`config.mk`:
```
export PLATFORM = asap7
export DESIGN_NAME = sdhost_cmd_sequencer_flat
export DESIGN_NICKNAME = d
export VERILOG_FILES = /design/src/rtl/sdhost_cmd_sequencer_if.sv /design/src/rtl/sdhost_cmd_sequencer.sv /design/src/flat_wrapper.sv
export SDC_FILE = /design/constraint.sdc
export NUM_CORES = 1
export LEC_CHECK = 0
export BUFFER_PORTS_ARGS = -buffer_cell BUFx2_ASAP7_75t_R
export CAP_MARGIN = 20
export CORE_ASPECT_RATIO = 0.5
export CORE_MARGIN = 1
export CORE_UTILIZATION = 45
export CORNER = BC
export CTS_BUF_LIST = BUFx8_ASAP7_75t_R
export CTS_CLUSTER_SIZE = 20
export DETAILED_ROUTE_END_ITERATION = 8
export GPL_TIMING_DRIVEN = 1
export PLACE_DENSITY = 0.72
export SLEW_MARGIN = 20
export SYNTH_ARGS = -nofsm -noshare
export SYNTH_HDL_FRONTEND = slang
export SYNTH_SLANG_ARGS = --single-unit
```
`constraint.sdc`:
```
# times in ps, capacitances in fF
create_clock -name clock -period 210 [get_ports clock]
set_input_delay 10.5 -clock clock [delete_from_list [all_inputs] [get_ports clock]]
set_output_delay 10.5 -clock clock [all_outputs]
set_load 3 [all_outputs]
```
`src/rtl/sdhost_cmd_sequencer_if.sv`:
```
// Link between the command sequencer and the CMD line engine: launch strobe,
// latched command fields, completion and response handover.
interface sdhost_cmd_sequencer_if;
  logic         new_command;
  logic [5:0]   cmd_index_out;
  logic [31:0]  cmd_argument_out;
  logic         cmd_done;
  logic         resp_valid;
  logic [127:0] cmd_response;
  logic         resp_ack;

  modport master (
    output new_command, cmd_index_out, cmd_argument_out, resp_ack,
    input  cmd_done, resp_valid, cmd_response
  );

  modport slave (
    input  new_command, cmd_index_out, cmd_argument_out, resp_ack,
    output cmd_done, resp_valid, cmd_response
  );
endinterface

```
`src/rtl/sdhost_cmd_sequencer.sv`:
```
// SD host command-path controller: launches a CPU-issued command on the CMD
// engine, supervises completion, response capture and timeout, reports status.
module sdhost_cmd_sequencer #(
  parameter int unsigned TIMEOUT_CYCLES = 1024
) (
  input  logic                          clock,
  input  logic                          reset,
  input  logic                          cmd_issue,
  input  logic [5:0]                    cmd_index_in,
  input  logic [31:0]                   cmd_argument_in,
  input  logic [1:0]                    response_type_in,
  input  logic                          timeout_enable_in,
  sdhost_cmd_sequencer_if.master        engine,
  output logic                          resp_wr,
  output logic [127:0]                  resp_data,
  output logic                          cmd_inhibit,
  output logic                          int_cmd_complete,
  output logic                          err_cmd_timeout,
  output logic                          issue_rejected
);

  localparam logic [15:0] TIMEOUT_LAST = 16'(TIMEOUT_CYCLES - 1);

  typedef enum logic [2:0] {
    IDLE, LAUNCH, WAIT_DONE, WAIT_RESP, COMPLETE, ERROR
  } state_t;

  state_t        state_reg, state_next;
  logic [5:0]    index_reg;
  logic [31:0]   argument_reg;
  logic [1:0]    type_reg;
  logic          timeout_en_reg;
  logic          resp_seen_reg;
  logic [15:0]   timer_reg;
  logic [127:0]  resp_data_reg;
  logic          resp_pulse_reg;
  logic          rejected_reg;

  logic in_wait;
  logic capture;
  logic expired;

  assign in_wait = (state_reg == WAIT_DONE) || (state_reg == WAIT_RESP);
  assign expired = in_wait && timeout_en_reg && (timer_reg == TIMEOUT_LAST);

  always_comb begin
    state_next = state_reg;
    capture    = 1'b0;
    case (state_reg)
      IDLE:      if (cmd_issue) state_next = LAUNCH;
      LAUNCH:    state_next = WAIT_DONE;
      WAIT_DONE: begin
        capture = engine.resp_valid;
        // A response arriving on the same edge as cmd_done already satisfies the command.
        if (engine.cmd_done)
          state_next = (type_reg == 2'b00 || resp_seen_reg || engine.resp_valid)
                       ? COMPLETE : WAIT_RESP;
      end
      WAIT_RESP: begin
        capture = engine.resp_valid;
        if (engine.resp_valid) state_next = COMPLETE;
      end
      COMPLETE:  state_next = IDLE;
      ERROR:     state_next = IDLE;
      default:   state_next = IDLE;
    endcase
    // Only finishing the command beats the expiry; the timer never revisits TIMEOUT_LAST.
    if (expired && state_next != COMPLETE) state_next = ERROR;
  end

  always_ff @(posedge clock) begin
    if (!reset) begin
      state_reg      <= IDLE;
      index_reg      <= '0;
      argument_reg   <= '0;
      type_reg       <= '0;
      timeout_en_reg <= 1'b0;
      resp_seen_reg  <= 1'b0;
      timer_reg      <= '0;
      resp_data_reg  <= '0;
      resp_pulse_reg <= 1'b0;
      rejected_reg   <= 1'b0;
    end else begin
      state_reg      <= state_next;
      resp_pulse_reg <= capture;
      rejected_reg   <= cmd_issue && (state_reg != IDLE);
      if (capture) resp_data_reg <= engine.cmd_response;
      if (state_reg == IDLE && cmd_issue) begin
        index_reg      <= cmd_index_in;
        argument_reg   <= cmd_argument_in;
        type_reg       <= response_type_in;
        timeout_en_reg <= timeout_enable_in;
        resp_seen_reg  <= 1'b0;
      end else if (state_reg == WAIT_DONE && capture) begin
        resp_seen_reg  <= 1'b1;
      end
      if (state_reg == LAUNCH)
        timer_reg <= '0;
      else if (in_wait && timer_reg != 16'hFFFF)
        timer_reg <= timer_reg + 16'd1;
    end
  end

  assign engine.new_command      = (state_reg == LAUNCH);
  assign engine.cmd_index_out    = index_reg;
  assign engine.cmd_argument_out = argument_reg;
  assign engine.resp_ack         = resp_pulse_reg;
  assign resp_wr                 = resp_pulse_reg;
  assign resp_data               = resp_data_reg;
  assign cmd_inhibit             = (state_reg != IDLE);
  assign int_cmd_complete        = (state_reg == COMPLETE);
  assign err_cmd_timeout         = (state_reg == ERROR);
  assign issue_rejected          = rejected_reg;

endmodule

```
`src/flat_wrapper.sv`:
```
// flat-port wrapper written by rule: the top's interface ports become plain ports
module sdhost_cmd_sequencer_flat 
#(
  parameter int unsigned TIMEOUT_CYCLES = 1024
)
  (clock, reset, cmd_issue, cmd_index_in, cmd_argument_in, response_type_in, timeout_enable_in, resp_wr, resp_data, cmd_inhibit, int_cmd_complete, err_cmd_timeout, issue_rejected, engine_new_command, engine_cmd_index_out, engine_cmd_argument_out, engine_resp_ack, engine_cmd_done, engine_resp_valid, engine_cmd_response);
  sdhost_cmd_sequencer_if engine_i ();
  input  logic clock;
  input  logic reset;
  input  logic cmd_issue;
  input  logic [5:0] cmd_index_in;
  input  logic [31:0] cmd_argument_in;
  input  logic [1:0] response_type_in;
  input  logic timeout_enable_in;
  output logic resp_wr;
  output logic [127:0] resp_data;
  output logic cmd_inhibit;
  output logic int_cmd_complete;
  output logic err_cmd_timeout;
  output logic issue_rejected;
  output wire logic [$bits(engine_i.new_command)-1:0] engine_new_command;
  output wire logic [$bits(engine_i.cmd_index_out)-1:0] engine_cmd_index_out;
  output wire logic [$bits(engine_i.cmd_argument_out)-1:0] engine_cmd_argument_out;
  output wire logic [$bits(engine_i.resp_ack)-1:0] engine_resp_ack;
  input wire logic [$bits(engine_i.cmd_done)-1:0] engine_cmd_done;
  input wire logic [$bits(engine_i.resp_valid)-1:0] engine_resp_valid;
  input wire logic [$bits(engine_i.cmd_response)-1:0] engine_cmd_response;
  assign engine_new_command = engine_i.new_command;
  assign engine_cmd_index_out = engine_i.cmd_index_out;
  assign engine_cmd_argument_out = engine_i.cmd_argument_out;
  assign engine_resp_ack = engine_i.resp_ack;
  assign engine_i.cmd_done = engine_cmd_done;
  assign engine_i.resp_valid = engine_resp_valid;
  assign engine_i.cmd_response = engine_cmd_response;
  sdhost_cmd_sequencer #(.TIMEOUT_CYCLES(TIMEOUT_CYCLES)) u_core (.clock(clock), .reset(reset), .cmd_issue(cmd_issue), .cmd_index_in(cmd_index_in), .cmd_argument_in(cmd_argument_in), .response_type_in(response_type_in), .timeout_enable_in(timeout_enable_in), .engine(engine_i), .resp_wr(resp_wr), .resp_data(resp_data), .cmd_inhibit(cmd_inhibit), .int_cmd_complete(int_cmd_complete), .err_cmd_timeout(err_cmd_timeout), .issue_rejected(issue_rejected));
endmodule
```
==> results of run 1 <==
[cell families (layout without fill, tap and decap cells)]
logic type,Yosys count,after routing,share of synthesized area [%]
DFF,191,191,49.2
buffers and inverters,253,797,11.8
AOI/OAI and AO/OA,244,244,24.3
and+or+nand+nor,184,184,14.7
[what timing repair did]
action                                  in CTS  in global routing
hold buffers                               213                  0
endpoints found under the hold margin      174                  0
endpoints found under the setup margin       0                  1
gates resized for setup                      0                  3
[power by group through the flow]
stage | registers, µW | logic [µW] | clock network, µW
floorplan | 1570 | 383 | 0
global placement | 1570 | 565 | 0
global route | 1530 | 693 | 986
CTS | 1530 | 661 | 946
detailed placement | 1570 | 570 | 0
finish | 1530 | 666 | 937
[Yosys cell counts]
master	count	area, µm²
AOI21x1	4	0.467
OA21x2	8	0.816
AND3x1	13	1.14
AOI211x1	2	0.350
DFFHQNx1	191	55.7
BUFx6f	1	0.146
OAI21x1	7	0.816
INVx2	1	0.0583
OR2x2	131	11.5
INVx1	184	8.05
OR4x1	5	0.510
NAND3x1	1	0.160
AND2x2	3	0.262
AO21x1	44	3.85
NOR2x1	6	0.525
AO222x2	1	0.175
OA211x2	175	20.4
OR4x2	3	0.350
BUFx3	12	1.05
OA31x2	3	0.656
NAND2x1	9	0.787
BUFx2	55	4.01
OR3x1	5	0.437
AND4x1	1	0.102
OR5x1	4	0.467
NOR3x1	3	0.481
[routing by layer]
| layer | share of wire [%] | track usage, % | wire [µm] |
|---|---|---|---|
| M2 | 32 | 20.9 | 944 |
| M3 | 50 | 23.5 | 1500 |
| M4 | 8.3 | 3.31 | 248 |
| M5 | 9.9 | 6.83 | 295 |
| M6 | 0 | 0 | 0 |
| M7 | 0 | 0 | 0 |
[final cells by class]
class                      instances  share of cell area [%]
sequential                       191                    35.3
clock inverter                     9                   0.342
timing repair buffer             582                    27.3
tap                               82                    1.52
multi-input combinational        428                    28.1
inverter                         185                    5.14
clock buffer                      21                    2.33
[worst reg2reg max path, delay by kind of cell (launching register included)]
kind                   cells  stage delay, ps
flip-flops                 1              42
buffers and inverters      2              34
AND/OR/NAND/NOR            2              85
AO/OA/AOI/OAI              1              25
[per-stage QoR]
step / instances / util (%) / hold slack, ps / area, µm²
2_1_floorplan: 872 / - / 21.6 / 113
3_3_place_gp: 1255 / 55.8 / 32.9 / 138
3_5_place_dp: 1255 / 55.8 / 33.0 / 138
4_1_cts: 1498 / 63.7 / 1.57 / 158
5_1_grt: 1498 / 63.8 / 1.81 / 158
6_report: 1498 / 63.8 / 3.28 / 158
[worst max path at each step]
stage / cells past startpoint / slack (ps) / to
after global routing: 5 / 3 / cmd_inhibit
final: 5 / 12 / cmd_inhibit
after floorplan: 5 / 19 / u_core.timer_reg[14]$_SDFFE_PP0P_
after detailed placement: 5 / 23 / u_core.timer_reg[11]$_SDFFE_PP0P_
after global placement: 5 / 23 / u_core.timer_reg[11]$_SDFFE_PP0P_
after CTS: 5 / 3 / cmd_inhibit
==> flow_summary.toml, run 1 <==
[setup_path]
r2r-start = "u_core.state_reg[2]$_SDFF_PN0_"
setup.worst_path.start = "u_core.state_reg[2]$_SDFF_PN0_"
cp_slowest_cell = "DFFHQNx1"
worst-r2r-setup-slack_ps = 20
crit_family = "buffers and inverters"
critical_path_class = "flop to output pin"
worstPathArrival_ps = 188
path_cells = "BUFx3 > AND3x2 > BUFx6f > INVx1 > BUFx2"
crit_buf_inv = 4
worst_ep_required_time_ps = 200
worstPathMaxFanout = 15
reg2reg_to = "u_core.resp_data[36]$_SDFFE_PN0P_"
start_kind = "flop"
rr_worst_depth = 5
slowest_delay_ps = 42
endpoint_kind = "output pin"

[clock_tree]
cts_setup_buffers = 0
cts_tree = "built"
cts.path.max_buffers = 2
cts.clk_slew.worst_paths_ps = 15
root_buffer = "BUFx8"
htree_num_levels = 4
clk_latency_ps = 48
cts_sinks = 191
numCtsBuffers = 17

[timing]
rsz0062_at_grt = "no"
fin_skew_ps = 3.63
period_minus_slack_ps = 198
final.period_utilization_pct = 94.5
fmaxAchievable_mhz = 5040
finalWorstSetupSlack_ps = 11.6
setup_tns_ps = 0
max-slew-margin-rel_pct = 56.9
finalSetupViolCount = 0
hold_viol_final = 0
drv_slew = 0
worst_slew_pin_slew_ps = 138

[synth]
ys_ff_latch = 191
yosysWarnings = 1
synthCells = 872
synth.cell_area_um2 = 113
post_synth.cell_area_avg_um2 = 0.130
synth-seq-area-share_pct = 49.2
ys_types = 26
synth_nets = 1046

[global_route]
grt_max_degree = 107
grt_pass1_vias = 10000
grt_util_all_layers_pct = 11.1
grt_first_pass_wirelength_mm = 4.66
grt.overflow.total = 0

[die]
row_count = 41
initial_utilization_pct = 45.8
die-area_um2 = 323
ioPinCount = 347
coreArea_um2 = 247
die_width_um = 24.4
die_y_um = 13.2

[cells_and_area]
largest_register_ffs = 128
final_cell_mix = "559 x BUFx2, 191 x DFFHQNx1, 187 x INVx1"
diodes = 0
fillCellCount = 1218
seqCellArea_um2 = 55.7
multi_input_area_um2 = 44.3
final_common_cell = "BUFx2"
syn_to_final_growth_pct = 39.4
drive_gt1_share_pct = 66.2
nets = 1579

[hold_path]
min_from = "engine_resp_valid"
hold_depth = 4
min_path_type = "input pin to flop"
hold_end = "u_core.state_reg[0]$_SDFF_PN0_"

[route]
drt_iter0_markers = 206
drcViolationCount = 0
drt-total-wl_mm = 2.99
via_per_inst = 6.70
first_pass_iters = 4
ant_nets = 0
routedWlPerCell_um = 2.00
num_vias = 10000

[job]
max_cap_viol_count = 0

[placed_design]
dp_hpwl_mm = 2.08
globalplace.congestion = 0.561
pre_cts_ws_ps = 22.7
portBuffers = 346

[power]
vdd_ir_drop_max_mv = 8.46
clockPowerShare_pct = 29.9
powerDensity_mw_per_mm2 = 19800
p_sw_share_pct = 26.0
pwr-share-seq_pct = 48.8
p_total_uw = 3130
p_comb_share_pct = 21.3
p_int_uw = 2320
p_sw_uw = 813
p_leak_uw = 0.107

[status]
run_status = "completed"
(Power assumes the default switching activity.)
==> inputs of run 2 (changes only) <==
- PLACE_DENSITY: 0.72 -> 0.75
- clock period: 210 -> 160 ps (I/O delays scaled with it)
==> run 2 against run 1 <==
Against the previous run: the flow now finishes with violations (setup timing); worst setup slack worse by 28 ps; worst hold slack lost 1.2 ps; count of clock-buffer cells in the layout unchanged; final cell count increased by 7.6%; sequential cell count is the same; total power increased by 38%; critical path depth grew 2; first-iteration DRC count fell by 20%; clock power increased by 37%; cell area increased by 9.9%; sequential share of layout area fell by 3.2 points; utilization increased by 6.3 points; critical path type is now flop to flop; largest cell class is now buffers.
==> flow_summary.toml, run 2 (synthesis results as in run 1) <==
[power]
powerDensity_mw_per_mm2 = 24900
p_sw_share_pct = 26.6
p_leak_uw = 0.129
pwr-share-seq_pct = 46.4
p_int_uw = 3170
p_comb_share_pct = 23.9
vdd_ir_drop_max_mv = 10.9
clockPowerShare_pct = 29.6
p_sw_uw = 1150

[setup_path]
worstPathArrival_ps = 218
worst-r2r-setup-slack_ps = -17
reg2reg_to = "u_core.engine.cmd_argument_out[15]$_SDFFE_PN0P_"
r2r-start = "u_core.state_reg[1]$_SDFF_PP0_"
endpoint_kind = "flop"
cp_slowest_cell = "DFFHQNx1"
rr_worst_depth = 7
slowest_delay_ps = 39
critical_path_class = "flop to flop"
worst_ep_required_time_ps = 201
worstPathMaxFanout = 17
start_kind = "flop"
path_cells = "BUFx3 > AND3x4 > BUFx6f > NAND2x2 > BUFx6f > BUFx12f > OA211x2"
cpMostUsedCell = "BUFx6f"

[hold_path]
hold_depth = 4
min_from = "cmd_argument_in[5]"
min_path_type = "input pin to flop"
hold_end = "u_core.engine.cmd_argument_out[5]$_SDFFE_PN0P_"

[placed_design]
portBuffers = 346
pre_cts_ws_ps = -22.1
globalplace.congestion = 0.571
place_area_um2 = 142
dp_hpwl_mm = 2.13

[timing]
worst_slew_pin_slew_ps = 93.0
finalSetupViolCount = 176
finalWorstSetupSlack_ps = -16.7
period_minus_slack_ps = 177
final.period_utilization_pct = 110
drv_slew = 0
fmaxAchievable_mhz = 5660
fin_skew_ps = 3.25
rsz0062_at_grt = "yes"
max-slew-margin-rel_pct = 70.9
hold_viol_final = 0

[clock_tree]
cts.clk_slew.worst_paths_ps = 16
htree_num_levels = 4
cts_sinks = 191
clk_latency_ps = 49
numCtsBuffers = 17
cts.path.max_buffers = 2
root_buffer = "BUFx8"
cts_tree = "built"

[route]
drt_iter0_markers = 164
drt-total-wl_mm = 3.38
first_pass_iters = 4
routedWlPerCell_um = 2.10
via_per_inst = 6.68
drcViolationCount = 0
ant_nets = 0
num_vias = 10800

[die]
ioPinCount = 347
die_width_um = 24.4
initial_utilization_pct = 45.8
die_y_um = 13.2
coreArea_um2 = 247
die-area_um2 = 323
row_count = 41

[global_route]
grt_max_degree = 64
grt_pass1_vias = 10400
grt_first_pass_wirelength_mm = 4.96
grt.overflow.total = 0
grt_util_all_layers_pct = 12.0

[status]
run_status = "finished, violations left"
violations = "setup timing"

[cells_and_area]
final_cell_mix = "584 x BUFx2, 191 x DFFHQNx1, 184 x INVx1"
diodes = 0
fin_area_um2 = 173
drive_gt1_share_pct = 69.4
syn_to_final_growth_pct = 53.1
largest_register_ffs = 128
nets = 1691
final_common_cell = "BUFx2"

[job]
max_cap_viol_count = 0
-- run 2: critical path: cells and delay by family, from the launching register on --
kind                   cells  cell delay [ps]
buffers and inverters      4               63
flip-flops                 1               39
AND/OR/NAND/NOR            2               35
AO/OA/AOI/OAI              1               23
-- run 2: metal layers --
| metal | vias up | share of wire, % | track usage [%] | wire length (µm) |
|---|---|---|---|---|
| M7 | - | 0 | 0 | 0 |
| M6 | 0 | 0 | 0 | 0 |
| M5 | 2 | 9.0 | 7.05 | 306 |
| M4 | 337 | 8.5 | 3.70 | 288 |
| M3 | 814 | 51 | 25.7 | 1710 |
| M2 | 5476 | 32 | 22.3 | 1070 |
| M1 | 4144 | - | - | - |
-- run 2: worst max-delay path by stage --
stage                                      from  slack [ps]                                              end  depth (start not counted)
6_report         u_core.state_reg[1]$_SDFF_PP0_         -17  u_core.engine.cmd_argument_out[15]$_SDFFE_PN0P_                          7
2_1_floorplan  u_core.timer_reg[4]$_SDFFE_PP0P_         -31                u_core.timer_reg[14]$_SDFFE_PP0P_                          5
3_3_place_gp   u_core.timer_reg[5]$_SDFFE_PP0P_         -22                u_core.timer_reg[11]$_SDFFE_PP0P_                          5
3_5_place_dp   u_core.timer_reg[5]$_SDFFE_PP0P_         -22                u_core.timer_reg[11]$_SDFFE_PP0P_                          5
5_1_grt          u_core.state_reg[1]$_SDFF_PP0_         -20  u_core.engine.cmd_argument_out[13]$_SDFFE_PN0P_                          7
4_1_cts        u_core.timer_reg[5]$_SDFFE_PP0P_         -16                u_core.timer_reg[11]$_SDFFE_PP0P_                          5
-- run 2: final cells by class --
cell class,count,area [µm²]
fill,1071,74.1
timing repair buffer,693,57.5
sequential,191,55.7
multi-input combinational,429,45.2
inverter,185,8.19
clock buffer,21,3.67
tap,82,2.39
clock inverter,11,0.787
-- run 2: metrics by stage --
stage | setup TNS [ps] | hold slack (ps) | total power (µW) | utilization [%] | instances
detailed placement | -898 | 30.6 | 2840 | 57.3 | 1286
finish | -1152 | 2.13 | 4310 | 70.1 | 1612
CTS | -822 | 0.0225 | 4270 | 68.3 | 1573
global placement | -667 | 30.4 | 2830 | 57.3 | 1286
global route | -1947 | -0.569 | 4410 | 70.1 | 1612
floorplan | -1983 | 19.1 | 2570 | - | 872
-- run 2: what timing repair did --
action                                  CTS  global route
setup buffers                            17            14
endpoints found under the setup margin  142           192
gates resized for setup                  75            36
endpoints found under the hold margin   177            18
cloned                                   16             9
pin swaps                                38            25
hold buffers                            223            18
-- run 2: power by group through the flow --
stage | clock (µW) | combinational, µW | sequential [µW]
3_5_place_dp | 0 | 779 | 2060
5_1_grt | 1340 | 1070 | 2000
4_1_cts | 1290 | 975 | 2000
3_3_place_gp | 0 | 772 | 2060
2_1_floorplan | 0 | 516 | 2060
6_report | 1280 | 1030 | 2000
==> inputs of run 3 (changes only) <==
- CORE_UTILIZATION: 45 -> 47
- PLACE_DENSITY: 0.75 -> 0.77
==> run 3 against run 2 <==
Against the previous run: sequential cell count is the same; worst setup slack lost 4.4 ps; the flow still finishes with violations (setup timing); critical endpoint is now u_core.timeout_en_reg$_SDFFE_PN0P_; via count grew 2.0%; total power is essentially flat.
==> flow_summary.toml, run 3 (synthesis results as in run 1) <==
[route]
num_vias = 11000
drcViolationCount = 0
first_pass_iters = 4
drt_iter0_markers = 293
routed-wl-m4_um = 313
drt-total-wl_mm = 3.55
dr.max_layer_used = "M5"
via_per_inst = 6.81
routedWlPerCell_um = 2.20
wl_m3_mm = 1.82
ant_nets = 0
wirelength_m2_mm = 1.09

[placed_design]
pre_cts_ws_ps = -27.8
portBuffers = 346
dp_hpwl_mm = 2.15
globalplace.congestion = 0.566
post-place-cells = 1294

[power]
p_total_uw = 4310
p_comb_share_pct = 23.8
p_leak_uw = 0.127
pwr-share-seq_pct = 46.5
p_sw_share_pct = 27.8
p_sw_uw = 1200
powerDensity_mw_per_mm2 = 25000
clockPowerShare_pct = 29.7
vdd_ir_drop_max_mv = 18.4
p_int_uw = 3110

[job]
max_cap_viol_count = 0

[global_route]
grt_util_all_layers_pct = 13.5
grt_pass1_vias = 10800
grt.overflow.total = 0
grt_max_degree = 64
grt_first_pass_wirelength_mm = 5.31

[die]
ioPinCount = 347
row_count = 40
coreArea_um2 = 237
initial_utilization_pct = 47.8
die_y_um = 13.0
die-area_um2 = 311
die_width_um = 24.0

[timing]
finalWorstSetupSlack_ps = -21.1
hold_viol_final = 0
period_minus_slack_ps = 181
drv_slew = 0
timing.hold.ws_ps = 2.46
finalSetupViolCount = 193
fmaxAchievable_mhz = 5520
final.period_utilization_pct = 113
max-slew-margin-rel_pct = 70.6
fin_skew_ps = 3.90
worst_slew_pin_slew_ps = 94.0
rsz0062_at_grt = "yes"

[cells_and_area]
final_cell_mix = "589 x BUFx2, 191 x DFFHQNx1, 182 x INVx1"
fillCellCount = 1006
final_util_pct = 72.9
syn_to_final_growth_pct = 52.4
fin_cells = 1615
largest_register_ffs = 128
drive_gt1_share_pct = 69.5
diodes = 0
final_common_cell = "BUFx2"
nets = 1696

[clock_tree]
cts.clk_slew.worst_paths_ps = 15
numCtsBuffers = 17
cts_tree = "built"
cts_sinks = 191
clk_latency_ps = 50
root_buffer = "BUFx8"
cts.path.max_buffers = 2
htree_num_levels = 4

[setup_path]
worstPathArrival_ps = 223
endpoint_kind = "flop"
r2r-start = "u_core.state_reg[1]$_SDFF_PP0_"
critical_path_class = "flop to flop"
reg2reg_to = "u_core.timeout_en_reg$_SDFFE_PN0P_"
worstPathMaxFanout = 13
rr_worst_depth = 8
start_kind = "flop"
worst-r2r-setup-slack_ps = -21
worst_ep_required_time_ps = 202

[hold_path]
min_from = "response_type_in[0]"
hold_depth = 4
min_path_type = "input pin to flop"
hold_end = "u_core.type_reg[0]$_SDFFE_PN0P_"

[status]
run_status = "finished, violations left"
violations = "setup timing"
run 3: timing repair:
item / CTS / global route
hold buffers: 247 / 0
endpoints found under the hold margin: 175 / 0
cloned: 20 / 3
endpoints found under the setup margin: 174 / 193
pin swaps: 26 / 18
setup buffers: 19 / 5
gates resized for setup: 90 / 16
run 3: worst max-delay path, stage by stage (launching register included):
cell      delay (ps)
DFFHQNx1          41
BUFx3             18
BUFx3             13
AND3x4            19
BUFx3             17
NAND2x2           14
BUFx6f            20
NAND2x1            9
OA211x2           21
run 3: worst max path at each step:
| stage | endpoint | cells past startpoint | startpoint | slack, ps |
|---|---|---|---|---|
| 6_report | u_core.timeout_en_reg$_SDFFE_PN0P_ | 8 | u_core.state_reg[1]$_SDFF_PP0_ | -21 |
| 5_1_grt | cmd_inhibit | 6 | u_core.state_reg[1]$_SDFF_PP0_ | -23 |
| 4_1_cts | cmd_inhibit | 6 | u_core.state_reg[1]$_SDFF_PP0_ | -18 |
| 3_5_place_dp | u_core.timer_reg[11]$_SDFFE_PP0P_ | 5 | u_core.timer_reg[5]$_SDFFE_PP0P_ | -28 |
| 3_3_place_gp | u_core.timer_reg[11]$_SDFFE_PP0P_ | 5 | u_core.timer_reg[5]$_SDFFE_PP0P_ | -25 |
| 2_1_floorplan | u_core.timer_reg[14]$_SDFFE_PP0P_ | 5 | u_core.timer_reg[4]$_SDFFE_PP0P_ | -31 |
run 3: cell type report:
class	instances	area, µm²	share of cell area, %
clock inverters	13	1.08	0.625
multi-input cells	431	45.4	26.3
well taps	80	2.33	1.35
flip-flops and latches	191	55.7	32.3
inverters	185	8.19	4.75
repair buffers	696	56.6	32.8
clock buffers	19	3.32	1.93
run 3: power by group through the flow:
| stage | logic (µW) | clock network (µW) | registers (µW) |
|---|---|---|---|
| 2_1_floorplan | 516 | 0 | 2060 |
| 5_1_grt | 1060 | 1330 | 2000 |
| 4_1_cts | 1000 | 1280 | 2000 |
| 3_5_place_dp | 787 | 0 | 2060 |
| 3_3_place_gp | 781 | 0 | 2060 |
| 6_report | 1030 | 1280 | 2000 |
run 3: metrics by stage:
step                instance area, µm²  setup TNS (ps)
finish                             173           -2105
global placement                   143           -1790
floorplan                          114           -1983
global route                       173           -2517
detailed placement                 143           -1952
CTS                                172           -1590
run 3: metal layers:
layer	vias up	GRT usage, %
M3	866	30.4
M4	345	3.85
M6	0	0
M7	-	0
M1	4158	-
M2	5622	25.1
M5	0	6.61
